**src/rtl/prog_div_pkg.sv**
```systemverilog
// prog_div_pkg: shared width limits and count-direction encoding for the programmable divider.
package prog_div_pkg;
    localparam int WIDTH_DEF = 8;
    localparam int WIDTH_MIN = 2;
    localparam int WIDTH_MAX = 16;
    typedef enum logic {
        DIR_DOWN = 1'b0,
        DIR_UP   = 1'b1
    } dir_e;
endpackage

```
**src/rtl/prog_div_next.sv**
```systemverilog
// prog_div_next: terminal-count compare and next-count selection (load > enable > hold).
module prog_div_next
    import prog_div_pkg::*;
#(
    parameter int WIDTH = WIDTH_DEF
) (
    input  logic [WIDTH-1:0] q,
    input  logic [WIDTH-1:0] modulus,
    input  logic [WIDTH-1:0] load_value,
    input  logic             up,
    input  logic             enable,
    input  logic             load,
    output logic [WIDTH-1:0] q_d,
    output logic             tc
);
    logic dir_up;
    logic at_top;
    logic at_zero;
    always_comb begin
        dir_up  = (dir_e'(up) == DIR_UP);
        at_top  = (q >= modulus);
        at_zero = (q == '0);
        // an out-of-range value wraps to zero without flagging terminal count
        tc      = enable & ~load & (dir_up ? (q == modulus) : at_zero);
        q_d     = load    ? load_value :
                  !enable ? q :
                  dir_up  ? (at_top ? '0 : q + 1'b1) :
                            (at_zero ? modulus : q - 1'b1);
    end
endmodule

```
**src/rtl/prog_div_counter.sv**
```systemverilog
// prog_div_counter: programmable up/down modulus counter with terminal-count pulse.
// Define PROG_DIV_SQUARE_EN to get a div_out square wave toggling on each terminal count.
module prog_div_counter
    import prog_div_pkg::*;
#(
    parameter int WIDTH = WIDTH_DEF
) (
    input  logic             clock,
    input  logic             clear_b,
    input  logic             enable,
    input  logic             load,
    input  logic [WIDTH-1:0] load_value,
    input  logic [WIDTH-1:0] modulus,
    input  logic             up,
    output logic [WIDTH-1:0] q_out,
    output logic             tc,
    output logic             div_out
);
    logic [WIDTH-1:0] q_q;
    logic [WIDTH-1:0] q_d;
    logic             tc_raw;

    prog_div_next #(.WIDTH(WIDTH)) u_next (
        .q          (q_q),
        .modulus    (modulus),
        .load_value (load_value),
        .up         (up),
        .enable     (enable),
        .load       (load),
        .q_d        (q_d),
        .tc         (tc_raw)
    );

    always_ff @(posedge clock or negedge clear_b) begin
        if (!clear_b) q_q <= '0;
        else          q_q <= q_d;
    end

    // q_out is zero in reset, so tc must be masked or modulus==0 would flag it
    assign q_out = q_q;
    assign tc    = tc_raw & clear_b;

`ifdef PROG_DIV_SQUARE_EN
    logic div_q;
    logic div_d;
    always_comb div_d = div_q ^ tc;
    always_ff @(posedge clock or negedge clear_b) begin
        if (!clear_b) div_q <= 1'b0;
        else          div_q <= div_d;
    end
    assign div_out = div_q;
`else
    assign div_out = 1'b0;
`endif
endmodule

```
**config.mk**
```make
export PLATFORM = ihp-sg13g2
export DESIGN_NAME = prog_div_counter
export DESIGN_NICKNAME = d
export VERILOG_FILES = /design/src/rtl/prog_div_pkg.sv /design/src/rtl/prog_div_next.sv /design/src/rtl/prog_div_counter.sv
export SDC_FILE = /design/constraint.sdc
export NUM_CORES = 1
export LEC_CHECK = 0
export ABC_AREA = 1
export BUFFER_PORTS_ARGS = -buffer_cell sg13g2_buf_2
export CORE_AREA = 20 20 83 86
export DETAILED_ROUTE_END_ITERATION = 10
export DIE_AREA = 0 0 103 106
export GPL_ROUTABILITY_DRIVEN = 0
export PLACE_DENSITY_LB_ADDON = 0.15
export SYNTH_ARGS = -nofsm -noshare
export SYNTH_HDL_FRONTEND = slang
export SYNTH_SLANG_ARGS = --single-unit
```
**constraint.sdc**
```tcl
create_clock -name clock -period 1.1 [get_ports clock]
set_input_delay 0.11 -clock clock [delete_from_list [all_inputs] [get_ports clock]]
set_output_delay 0.11 -clock clock [all_outputs]
set_load 0.005 [all_outputs]
```
* Yosys cells after proc, flatten, opt, wreduce, memory -nomap -nowiden
Index checks and enable logic that the tools add are counted.
** Word-level totals
- Register bits after elaboration :: 8
- Logic and storage cells :: 17
** Cells by class
- Add/subtract/negate cells :: 2
- Order comparisons :: 1
- Eq/ne operators :: 1
- Muxes and demuxes :: 6
- Bitwise logic cells :: 4
- Reduce and logical (&&, ||, !) cells :: 2
** Operators by type and width (count)
- 8-bit two-way mux :: 5
- 8-bit by 1-bit adder with 8-bit output, second input constant :: 1
- 8-bit == test :: 1
- 8-bit >= comparator :: 1
- 8-bit logical NOT :: 1
- 8-bit by 1-bit subtractor with 8-bit output, second input constant :: 1
- 1-bit bitwise AND :: 3
- 2-bit nonzero test :: 1
- 1-bit two-way mux :: 1
- 1-bit inverter :: 1

* Depth between registers and ports, before layout
Gate-level depths: netlist (run 1).
- Depth in word-level cells :: 5
- Gate-level depth with buffers :: 12
- Mapped depth without buffers :: 12

* Modules after synthesis
A second synthesis (run 1) with hierarchy kept.
** Second synthesis, totals
- Cell total of the unflattened synthesis :: 189
- Area total of the unflattened synthesis :: 1872.5 sq um
** By module, submodules not included
- prog_div_next :: instances 1, cells each 177, area each 1447.9 sq um, sequential area each 0.0 sq um
- prog_div_counter :: instances 1, cells each 12, area each 424.6 sq um, sequential area each 391.9 sq um

* Worst setup path before layout (run 1)
Ideal clock, no wire load.
- Path type :: register to register
- Start point :: reg q_q[2], in the netlist q_out[2]
- End point :: reg q_q[7], in the netlist q_out[7]
- Arrival :: 1.071 ns
- Required time :: 0.982 ns
- Path slack :: -0.089 ns
- Cell stages (with the launch flop) :: 10
- Buffers on the path :: 0
- Clock period less this slack :: 1.189 ns
- Cells stage by stage :: dfrbpq_1 nand3_1 nor2_1 nand3_1 nor2_1 xnor2_1 nand3_1 nand2_1 nand2_1 nand2_1
** On the way
- Longest elaborated chain between the ends :: 5
- Elaborated cells between the ends (all ways) :: 9
- Classes of those cells :: 2 x add/sub; 1 x order compare; 5 x mux; 1 x reduce/logical
** Ends and longest elaborated chain
- start: declaration :: line prog_div_counter.sv:19 : logic [WIDTH-1:0] q_q;
- start signal: assignment :: line prog_div_counter.sv:36 : else q_q <= q_d;
- 8-bit by 1-bit subtractor with 8-bit output (tied with other cells) :: line prog_div_next.sv:28 : (at_zero ? modulus : q - 1'b1);
- 8-bit two-way mux, on equally long branches :: line prog_div_next.sv:28, prog_div_next.sv:27
- 8-bit two-way mux (*) :: line prog_div_next.sv:27 : dir_up ? (at_top ? '0 : q + 1'b1) :
- 8-bit two-way mux (*) :: line prog_div_next.sv:26 : !enable ? q :
- 8-bit two-way mux (*) :: line prog_div_next.sv:25 : q_d = load ? load_value :
Mark *: on every way between the ends. The rest lies on a longest branch, timed or not. The select of a mux whose other input is x is not followed.
A chain may end at the register's enable or synchronous reset.

* Worst setup path after layout (run 1)
- Start point :: reg q_q[1], in the netlist q_out[1]
- End point :: reg q_q[0], in the netlist q_out[0]
** On the way
- Longest elaborated chain between the ends :: 5
- Elaborated cells between the ends (all ways) :: 7
- Classes of those cells :: 1 x order compare; 5 x mux; 1 x reduce/logical
** Ends and longest elaborated chain (line)
- 8-bit >= comparator or 8-bit logical NOT (tied branches) :: prog_div_next.sv:21, prog_div_next.sv:22
- 8-bit two-way mux, on equally long branches :: prog_div_next.sv:27, prog_div_next.sv:28
- 8-bit two-way mux (*) :: prog_div_next.sv:27
- 8-bit two-way mux (*) :: prog_div_next.sv:26
- 8-bit two-way mux (*) :: prog_div_next.sv:25
Marks and branches as above.

==> results of run 1 <==
kinds of logic (layout without fill, tap and decap cells):
group | count (synthesis) | in the layout | synth area share
AO/OA/AOI/OAI | 25 | 25 | 0.155
other | 1 | 1 | 0.00460
flip-flops | 8 | 8 | 0.248
XOR/XNOR | 8 | 8 | 0.0736
AND/OR/NAND/NOR | 81 | 81 | 0.418
buffers and inverters | 20 | 92 | 0.100
per-layer routing:
layer | track usage | routed length (µm) | vias up
Metal1 | - | - | 620
Metal2 | 0.157 | 2290 | 508
Metal3 | 0.0895 | 2000 | 31
Metal4 | 0 | 155 | 0
Metal5 | 0 | 0 | -
worst max path at each step:
stage,start,endpoint,cells after the start
3_3_place_gp,q_out[2],q_out[1],12
4_1_cts,q_out[1],tc,10
2_1_floorplan,q_out[1],q_out[4],10
3_5_place_dp,q_out[2],q_out[1],12
6_report,q_out[1],q_out[0],11
5_1_grt,q_out[1],tc,10
worst max-delay path, stage by stage (launching register included):
cell	delay, ns
dfrbpq_2	0.21
nor2_2	0.08
nand4_1	0.18
nor2_2	0.10
nand2_2	0.07
nor2_2	0.11
buf_8	0.11
inv_4	0.02
o21ai_1	0.09
nand2_1	0.07
nand2_1	0.04
nand2_1	0.04
what timing repair did:
item                                    in CTS  in global routing
resized for setup                           23                 13
setup buffers                               10                  3
endpoints found under the setup margin       9                  9
pin swaps                                   18                 17
power groups by stage:
stage,clock (µW),combinational (µW),sequential [µW]
after global routing,148,468,458
after CTS,133,391,455
after detailed placement,0,339,460
after floorplan,0,185,471
final,129,424,458
after global placement,0,331,458
per-stage QoR:
step                power, µW  instances  utilization  TNS (ns)  hold slack (ns)
finish                   1010        215        0.619    -0.903            0.160
global route             1070        215        0.619     -1.69            0.157
CTS                       980        213        0.598    -0.663            0.154
detailed placement        798        200        0.538    -0.932            0.321
global placement          789        200        0.538    -0.479            0.316
floorplan                 656        143            -   -0.0592            0.207
area by class of cell:
class,instances,area (µm²)
multi-input combinational,114,1100
fill,240,1440
inverter,17,118
timing repair buffer,71,673
sequential,8,399
clock buffer,4,34.5
tie,1,7.26
cells in the final DEF (no fill, tap or decap), types with 2 or more instances in the layout:
cell,Yosys,layout
nand3_1,13,13
dfrbpq_1,8,4
a21oi_1,7,6
nand2_2,3,13
inv_4,1,2
inv_1,14,13
a22oi_1,10,10
nor2b_1,3,3
buf_1,1,33
xnor2_1,8,8
nor2_2,4,13
buf_8,1,6
nand2_1,39,29
o21ai_1,8,8
buf_2,0,36
dfrbpq_2,0,4
nand4_1,2,2
nor2_1,14,5
==> reports/metrics.csv, run 1 <==
stage,metric,value,unit
yosys,Synth Instances,143,
worst_setup_path,crit-path max FO,5,
drt,WL per Instance,20.7,µm
clock_network,total CTS buffers,3,
die,I/O pins,31,
hold_path,WHS Path Cells,3,
worst_setup_path,Worst R2R Setup Slack,-0.14,ns
drt,ANT nets after route,0,
hold_path,Hold Path Sink,q_out[7],
die,core outline area,3770,µm²
layout,share of cells above drive strength 1,0.367,
worst_setup_path,CP endpoint kind,flop,
worst_setup_path,Crit Path Class,reg2reg,
layout,Area Growth Syn to Fin,47.9,%
layout,ant diodes,0,
placement,dpl ws,-0.141,ns
power_and_ir_drop,Flop pwr share,0.453,
drt,DR iter-0 viols,90,
clock_network,H-Tree Level Count,1,
clock_network,CTS root buf,buf_2,
yosys,syn avg cell area,11.0,µm²
global_route,vias in the first global route,1207,
sta,final worst clock skew,0.00634,ns
sta,max-fanout violation count,0,
clock_network,Worst-path clk slew,0.05,ns
power_and_ir_drop,leakage power,0.101,µW
global_route,initial antenna violation count,0,
yosys,sequential area share after synthesis,0.248,
worst_setup_path,CP required,1.14,ns
power_and_ir_drop,cell-internal power,705,µW
sta,RSZ-0062 raised after global routing,yes,
sta,Final Cycle Share,1.12,
sta,achievable frequency,808,MHz
yosys,post-synthesis cell type count,23,
worst_setup_path,nature of the critical path startpoint,flop,
hold_path,HP Start,load_value[7],
clock_network,"Clk Latency, worst-skew pair",0.15,ns
sta,PnR worst setup slack,-0.137,ns
sta,Fin. Hold Viols,0,
sta,Final Max Slew Viols,0,
layout,final instance area,2340,µm²
yosys,Mapped Area,1580,µm²
worst_setup_path,Worst Path Arrival,1.28,ns
power_and_ir_drop,PD cells,433,nW/µm²
sta,max_slew headroom,0.867,
global_route,first-pass GRT wire length,7.16,mm
placement,DP Area,2030,µm²
worst_setup_path,Critical R2R Launch,q_out[1],
yosys,Yosys top cell area share,0.248,
clock_network,Max clock buf depth,2,
yosys,Area contributors post-synth,"dfrbpq_1 25%, nand2_1 18%, nand3_1 7.5%",
placement,post-DP HPWL,3.60,mm
die,Tapcells,0,
power_and_ir_drop,VDD IR max,11000,µV
drt,via count,1159,
yosys,total number of yosys warnings,1,
die,die height,106,µm
clock_network,CTS tree,done,
global_route,gr ovfl total,0,
run_status,violated checks,setup timing,
layout,final net count,237,
die,Starting Density,0.418,
yosys,main flop type after synthesis,dfrbpq_1,
power_and_ir_drop,Psw,306,µW
power_and_ir_drop,proportion of power drawn by combinational gates,0.420,
clock_network,Clock Sinks,8,
die,Die Wd,103,µm
run_status,status,"finished, violations left",
power_and_ir_drop,clock power share,0.128,
yosys,top-count cell post-synth,nand2_1,
yosys,Synthesized Nets,164,
yosys,most instantiated cells after synthesis,"39 x nand2_1, 14 x inv_1, 14 x nor2_1",
sta,post-layout min period,1.24,ns
yosys,register bit total from synthesis,8,
worst_setup_path,FF-to-FF path depth,11,
sta,Worst-Margin Slew,0.333,ns
worst_setup_path,worst r2r dst,q_out[0],
drt,Pre-Repair DR Iteration Count,4,
layout,max reg flops,8,
drt,DRC,0,
clock_network,CTS hold repair buffers,0,
sta,final setup fails,9,
power_and_ir_drop,sw frac,0.302,
die,die area,10900,µm²
placement,IO Port Bufs,29,
flow_run,Max-cap violations,0,
drt,WL final,4.45,mm
global_route,Total GRT Usage,0.0591,
yosys,Synth area leader,dfrbpq_1,
die,Rows,16,
global_route,largest net degree at the start of global routing,9,
drt,Via-to-Cell Ratio,5.39,
hold_path,type of the worst min-delay path,in2reg,
(Power assumes the default switching activity.)
==> inputs of run 2 (changes only) <==
Settings changed: ABC_AREA 1 to 0.
==> reports/metrics.csv, run 2 <==
stage,metric,value,unit
run_status,status,"finished, violations left",
run_status,violated checks,setup timing,
layout,final instance area,2390,µm²
yosys,Area contributors post-synth,"dfrbpq_1 21%, nor3_1 6.9%, o21ai_1 6.9%",
yosys,register bit total from synthesis,8,
hold_path,Hold Path Sink,q_out[6],
worst_setup_path,Crit Path Class,reg2reg,
layout,most frequent cells in the layout,"41 x buf_1, 36 x buf_2, 14 x o21ai_1",
die,die area,10900,µm²
global_route,initial antenna violation count,0,
layout,Area Growth Syn to Fin,30.7,%
drt,Via-to-Cell Ratio,6.06,
worst_setup_path,FF-to-FF path depth,8,
sta,RSZ-0062 raised after global routing,yes,
clock_network,H-Tree Level Count,1,
yosys,post-synthesis cell type count,30,
clock_network,total CTS buffers,3,
sta,final worst clock skew,0.00321,ns
clock_network,"Clk Latency, worst-skew pair",0.16,ns
power_and_ir_drop,clock power share,0.129,
layout,share of cells above drive strength 1,0.223,
worst_setup_path,CP bufs+invs,3,
clock_network,CTS root buf,buf_2,
clock_network,CTS tree,done,
clock_network,Max clock buf depth,2,
power_and_ir_drop,Overall Power,1040,µW
layout,"most common cell after layout, fill and taps aside",buf_1,
die,Die Wd,103,µm
die,core outline area,3770,µm²
power_and_ir_drop,proportion of power drawn by combinational gates,0.429,
power_and_ir_drop,sw frac,0.307,
drt,DR iter-0 viols,137,
yosys,Synth Instances,151,
drt,ANT nets after route,0,
worst_setup_path,crit-path max FO,7,
yosys,total number of yosys warnings,1,
sta,Final Max Slew Viols,0,
global_route,first-pass GRT wire length,7.88,mm
layout,final net count,242,
drt,via count,1334,
worst_setup_path,Critical R2R Launch,q_out[2],
sta,final setup fails,9,
yosys,Synth area leader,dfrbpq_1,
worst_setup_path,worst r2r dst,q_out[7],
placement,dpl ws,-0.0900,ns
die,Starting Density,0.485,
power_and_ir_drop,Flop pwr share,0.443,
sta,max_slew headroom,0.902,
die,die height,106,µm
layout,Storage cell area,401,µm²
worst_setup_path,CP required,1.14,ns
drt,Pre-Repair DR Iteration Count,4,
placement,DP Area,2210,µm²
worst_setup_path,Worst R2R Setup Slack,-0.15,ns
placement,post-DP HPWL,4.02,mm
yosys,most instantiated cells after synthesis,"14 x nor3_1, 14 x o21ai_1, 13 x a21oi_1",
sta,achievable frequency,799,MHz
power_and_ir_drop,VDD IR max,8880,µV
yosys,Synthesized Nets,172,
power_and_ir_drop,PD cells,435,nW/µm²
clock_network,CTS hold repair buffers,0,
drt,WL final,5.10,mm
power_and_ir_drop,cell-internal power,721,µW
layout,ant diodes,0,
power_and_ir_drop,leakage power,0.100,µW
worst_setup_path,worst path cell trace,buf_1 -> buf_8 -> nor2b_1 -> o21ai_1 -> nand4_1 -> a221oi_1 -> buf_4 -> a21o_1,
sta,post-layout min period,1.25,ns
sta,Worst-Margin Slew,0.246,ns
hold_path,type of the worst min-delay path,in2reg,
sta,Setup TNS,-1.26,ns
clock_network,Worst-path clk slew,0.05,ns
worst_setup_path,"Largest delay share family, worst path",compound AO/OA/AOI/OAI gates,
sta,Final Cycle Share,1.14,
worst_setup_path,CP endpoint kind,flop,
die,Tapcells,0,
yosys,Yosys top cell area share,0.214,
drt,WL per Instance,23.2,µm
yosys,syn avg cell area,12.1,µm²
worst_setup_path,Critical Path Max Stage Delay,0.20,ns
global_route,vias in the first global route,1296,
drt,DRC,0,
layout,max reg flops,8,
yosys,Mapped Area,1830,µm²
worst_setup_path,Worst Path Arrival,1.29,ns
worst_setup_path,nature of the critical path startpoint,flop,
yosys,sequential area share after synthesis,0.214,
layout,post-layout util,0.633,
global_route,Total GRT Usage,0.0660,
yosys,main flop type after synthesis,dfrbpq_1,
layout,multi-input logic area,1240,µm²
worst_setup_path,Worst path slowest cell,dfrbpq_2,
global_route,gr ovfl total,0,
die,Rows,16,
layout,# fillers,210,
flow_run,Max-cap violations,0,
hold_path,HP Start,load_value[6],
die,I/O pins,31,
sta,Fin. Hold Viols,0,
sta,PnR worst setup slack,-0.151,ns
placement,IO Port Bufs,29,
power_and_ir_drop,Psw,319,µW
clock_network,Clock Sinks,8,
hold_path,WHS Path Cells,4,
global_route,largest net degree at the start of global routing,9,
sta,max-fanout violation count,0,
run 2: cell count changes after synthesis, moves of 8 or more:
cell      before  now
nand2_1       39    6
nor3_1         1   14
nand3_1       13    2
a21o_1         0    9
a22oi_1       10    2
nand2b_1       0    9
run 2: worst min-delay path, cell delays in order:
cell,delay (ns)
buf_2,0.05
a21oi_1,0.06
o21ai_1,0.04
a21o_1,0.06
run 2: repair_timing:
| action | in CTS | in global routing |
|---|---|---|
| hold endpoints to repair | 0 | 0 |
| pin swaps | 8 | 8 |
| resized for setup | 8 | 4 |
| setup buffers | 5 | 6 |
| endpoints found under the setup margin | 9 | 9 |
run 2: logic make-up after synthesis:
| group | after synthesis | share of synthesized area |
|---|---|---|
| AND/OR/NAND/NOR | 69 | 0.347 |
| AO/OA/AOI/OAI | 41 | 0.232 |
| buffers and inverters | 22 | 0.119 |
| other | 1 | 0.00397 |
| XOR/XNOR | 8 | 0.0635 |
| multiplexers | 2 | 0.0198 |
| flip-flops | 8 | 0.214 |
run 2: power groups by stage:
stage	registers [µW]	clock network (µW)	logic, µW
2_1_floorplan	455	0	269
6_report	461	134	446
3_3_place_gp	464	0	381
5_1_grt	462	158	488
3_5_place_dp	467	0	386
4_1_cts	463	137	409
run 2: final cells by class:
type,instances,area share
timing repair buffer,76,0.269
sequential,8,0.168
multi-input combinational,120,0.521
inverter,11,0.0251
tie,1,0.00304
clock buffer,4,0.0144
run 2: how the worst max path moves through the flow:
stage | from | endpoint | slack, ns | depth (start not counted)
3_3_place_gp | q_out[3] | q_out[7] | -0.04 | 6
3_5_place_dp | q_out[2] | tc | -0.09 | 8
2_1_floorplan | q_out[4] | q_out[0] | -0.06 | 6
4_1_cts | q_out[2] | tc | -0.17 | 8
5_1_grt | q_out[2] | tc | -0.25 | 8
6_report | q_out[2] | q_out[7] | -0.15 | 8
run 2: metal layers:
metal   GRT usage  vias up  share of wire  wire length (µm)
Metal5          0        -              0                 0
Metal4    0.00230        0          0.057               293
Metal3     0.0964       53           0.43              2210
Metal2      0.178      610           0.51              2600
Metal1          -      671              -                 -
run 2: metrics by stage:
| step | instances | hold WS [ns] |
|---|---|---|
| after floorplan | 151 | 0.207 |
| after global placement | 205 | 0.376 |
| after detailed placement | 205 | 0.379 |
| after CTS | 214 | 0.213 |
| after global routing | 220 | 0.208 |
| final | 220 | 0.218 |
==> inputs of run 3 (changes only) <==
Settings changed: RECOVER_POWER set to 100, SETUP_SLACK_MARGIN set to 0.2.
==> reports/metrics.csv, run 3 (synthesis results as in run 2) <==
stage,metric,value,unit
run_status,status,"finished, violations left",
run_status,violated checks,setup timing,
die,core outline area,3770,µm²
drt,Metal4 wire length,127,µm
power_and_ir_drop,cell-internal power,721,µW
power_and_ir_drop,proportion of power drawn by combinational gates,0.425,
global_route,gr ovfl total,0,
clock_network,Worst-path clk slew,0.05,ns
sta,post-layout min period,1.29,ns
sta,achievable frequency,773,MHz
drt,DR iter-0 viols,118,
sta,Final Max Slew Viols,0,
sta,Fin. Hold Viols,0,
power_and_ir_drop,VDD IR max,5720,µV
global_route,initial antenna violation count,0,
layout,most frequent cells in the layout,"40 x buf_1, 30 x buf_2, 14 x o21ai_1",
power_and_ir_drop,sw frac,0.303,
placement,post-DP HPWL,3.91,mm
drt,post-route Metal2 wirelength,2.58,mm
clock_network,H-Tree Level Count,1,
sta,WHS,0.225,ns
power_and_ir_drop,clock power share,0.125,
worst_setup_path,crit-path max FO,7,
flow_run,Max-cap violations,0,
drt,Pre-Repair DR Iteration Count,4,
sta,RSZ-0062 raised after global routing,yes,
power_and_ir_drop,Flop pwr share,0.449,
placement,IO Port Bufs,29,
die,die area,10900,µm²
sta,Worst-Margin Slew,0.232,ns
clock_network,CTS tree,done,
power_and_ir_drop,leakage power,0.0955,µW
clock_network,Clock Sinks,8,
die,Tapcells,0,
drt,DRC,0,
clock_network,CTS root buf,buf_2,
hold_path,type of the worst min-delay path,in2reg,
layout,Final Non-Filler Cells,215,
global_route,largest net degree at the start of global routing,9,
layout,ant diodes,0,
drt,ANT nets after route,0,
drt,WL per Instance,22.7,µm
clock_network,CTS hold repair buffers,0,
die,Rows,16,
global_route,Total GRT Usage,0.0621,
layout,"most common cell after layout, fill and taps aside",buf_1,
placement,dpl cells,204,
die,die height,106,µm
sta,final setup fails,9,
worst_setup_path,nature of the critical path startpoint,flop,
worst_setup_path,CP endpoint kind,output pin,
drt,WL final,4.88,mm
layout,share of cells above drive strength 1,0.214,
drt,WL Metal3,2.17,mm
drt,via count,1256,
layout,multi-input logic area,1270,µm²
global_route,Metal4 Track Usage GR,0,
drt,Via-to-Cell Ratio,5.84,
worst_setup_path,CP required,0.99,ns
global_route,first-pass GRT wire length,7.56,mm
worst_setup_path,Worst R2R Setup Slack,-0.18,ns
die,Starting Density,0.485,
die,I/O pins,31,
sta,Final Cycle Share,1.18,
power_and_ir_drop,PD cells,430,nW/µm²
layout,final net count,237,
worst_setup_path,Crit Path Class,reg2out,
sta,max-fanout violation count,0,
clock_network,Max clock buf depth,2,
layout,max reg flops,8,
sta,PnR worst setup slack,-0.193,ns
sta,max_slew headroom,0.907,
layout,post-layout util,0.638,
power_and_ir_drop,Psw,314,µW
layout,Storage cell area,396,µm²
sta,final worst clock skew,0.00217,ns
global_route,vias in the first global route,1260,
layout,# fillers,226,
clock_network,total CTS buffers,3,
layout,Area Growth Syn to Fin,31.5,%
global_route,GRT busiest layer,Metal2,
global_route,Metal3 usage,0.0958,
worst_setup_path,Worst Path Arrival,1.18,ns
clock_network,"Clk Latency, worst-skew pair",0.15,ns
power_and_ir_drop,Overall Power,1030,µW
global_route,Metal2 usage,0.163,
die,Die Wd,103,µm
run 3: changes by cell type in the layout (fill, tap and decap cells not counted), sizes merged:
cell and change:
buf -5
run 3: path summary, 6_finish.rpt:
path	start	endpoint	cells past startpoint
worst max register to register	q_out[3]	q_out[1]	9
worst min register to register	q_out[6]	q_out[7]	3
max in group asynchronous	clear_b	q_out[7]	2
worst min-delay path	load_value[1]	q_out[1]	4
worst max-delay path	q_out[0]	tc	6
min in group asynchronous	clear_b	q_out[3]	2
run 3: power by group through the flow:
stage                     Clock (µW)  Combinational (µW)  Sequential (µW)
after detailed placement           0                 398              468
final                            130                 440              465
after global routing             139                 479              468
after CTS                        130                 417              464
after floorplan                    0                 274              455
after global placement             0                 394              465
run 3: critical path, stage by stage, from the launching register on:
cell and delay (ns):
dfrbpq_1 0.27, nand2b_1 0.11, nand4_1 0.18, nor4_2 0.19
a21oi_2 0.09, nor3_2 0.09, buf_2 0.09
run 3: what timing repair did:
item	4_1_cts	5_1_grt
endpoints found under the setup margin	9	9
hold endpoints to repair	0	0
setup buffers	5	2
gates resized for setup	7	8
pin swaps	10	9
run 3: final cells by class:
type,instances,share of cell area
clock buffers,4,0.0143
inverters,11,0.0249
multi-input cells,120,0.529
flip-flops and latches,8,0.164
tie cells,1,0.00302
repair buffers,71,0.265
run 3: routing by layer:
layer	up-vias	share of wire
Metal5	-	0
Metal4	0	0.026
Metal1	661	-
Metal2	566	0.53
Metal3	29	0.44
run 3: per-stage QoR:
stage                     setup slack, ns  area (µm²)  TNS (ns)
after CTS                          -0.144        2340    -0.513
final                              -0.193        2410     -1.36
after detailed placement          -0.0608        2240    -0.452
after global placement            -0.0744        2240    -0.160
after global routing               -0.243        2410     -1.82
after floorplan                   -0.0603        1850    -0.415
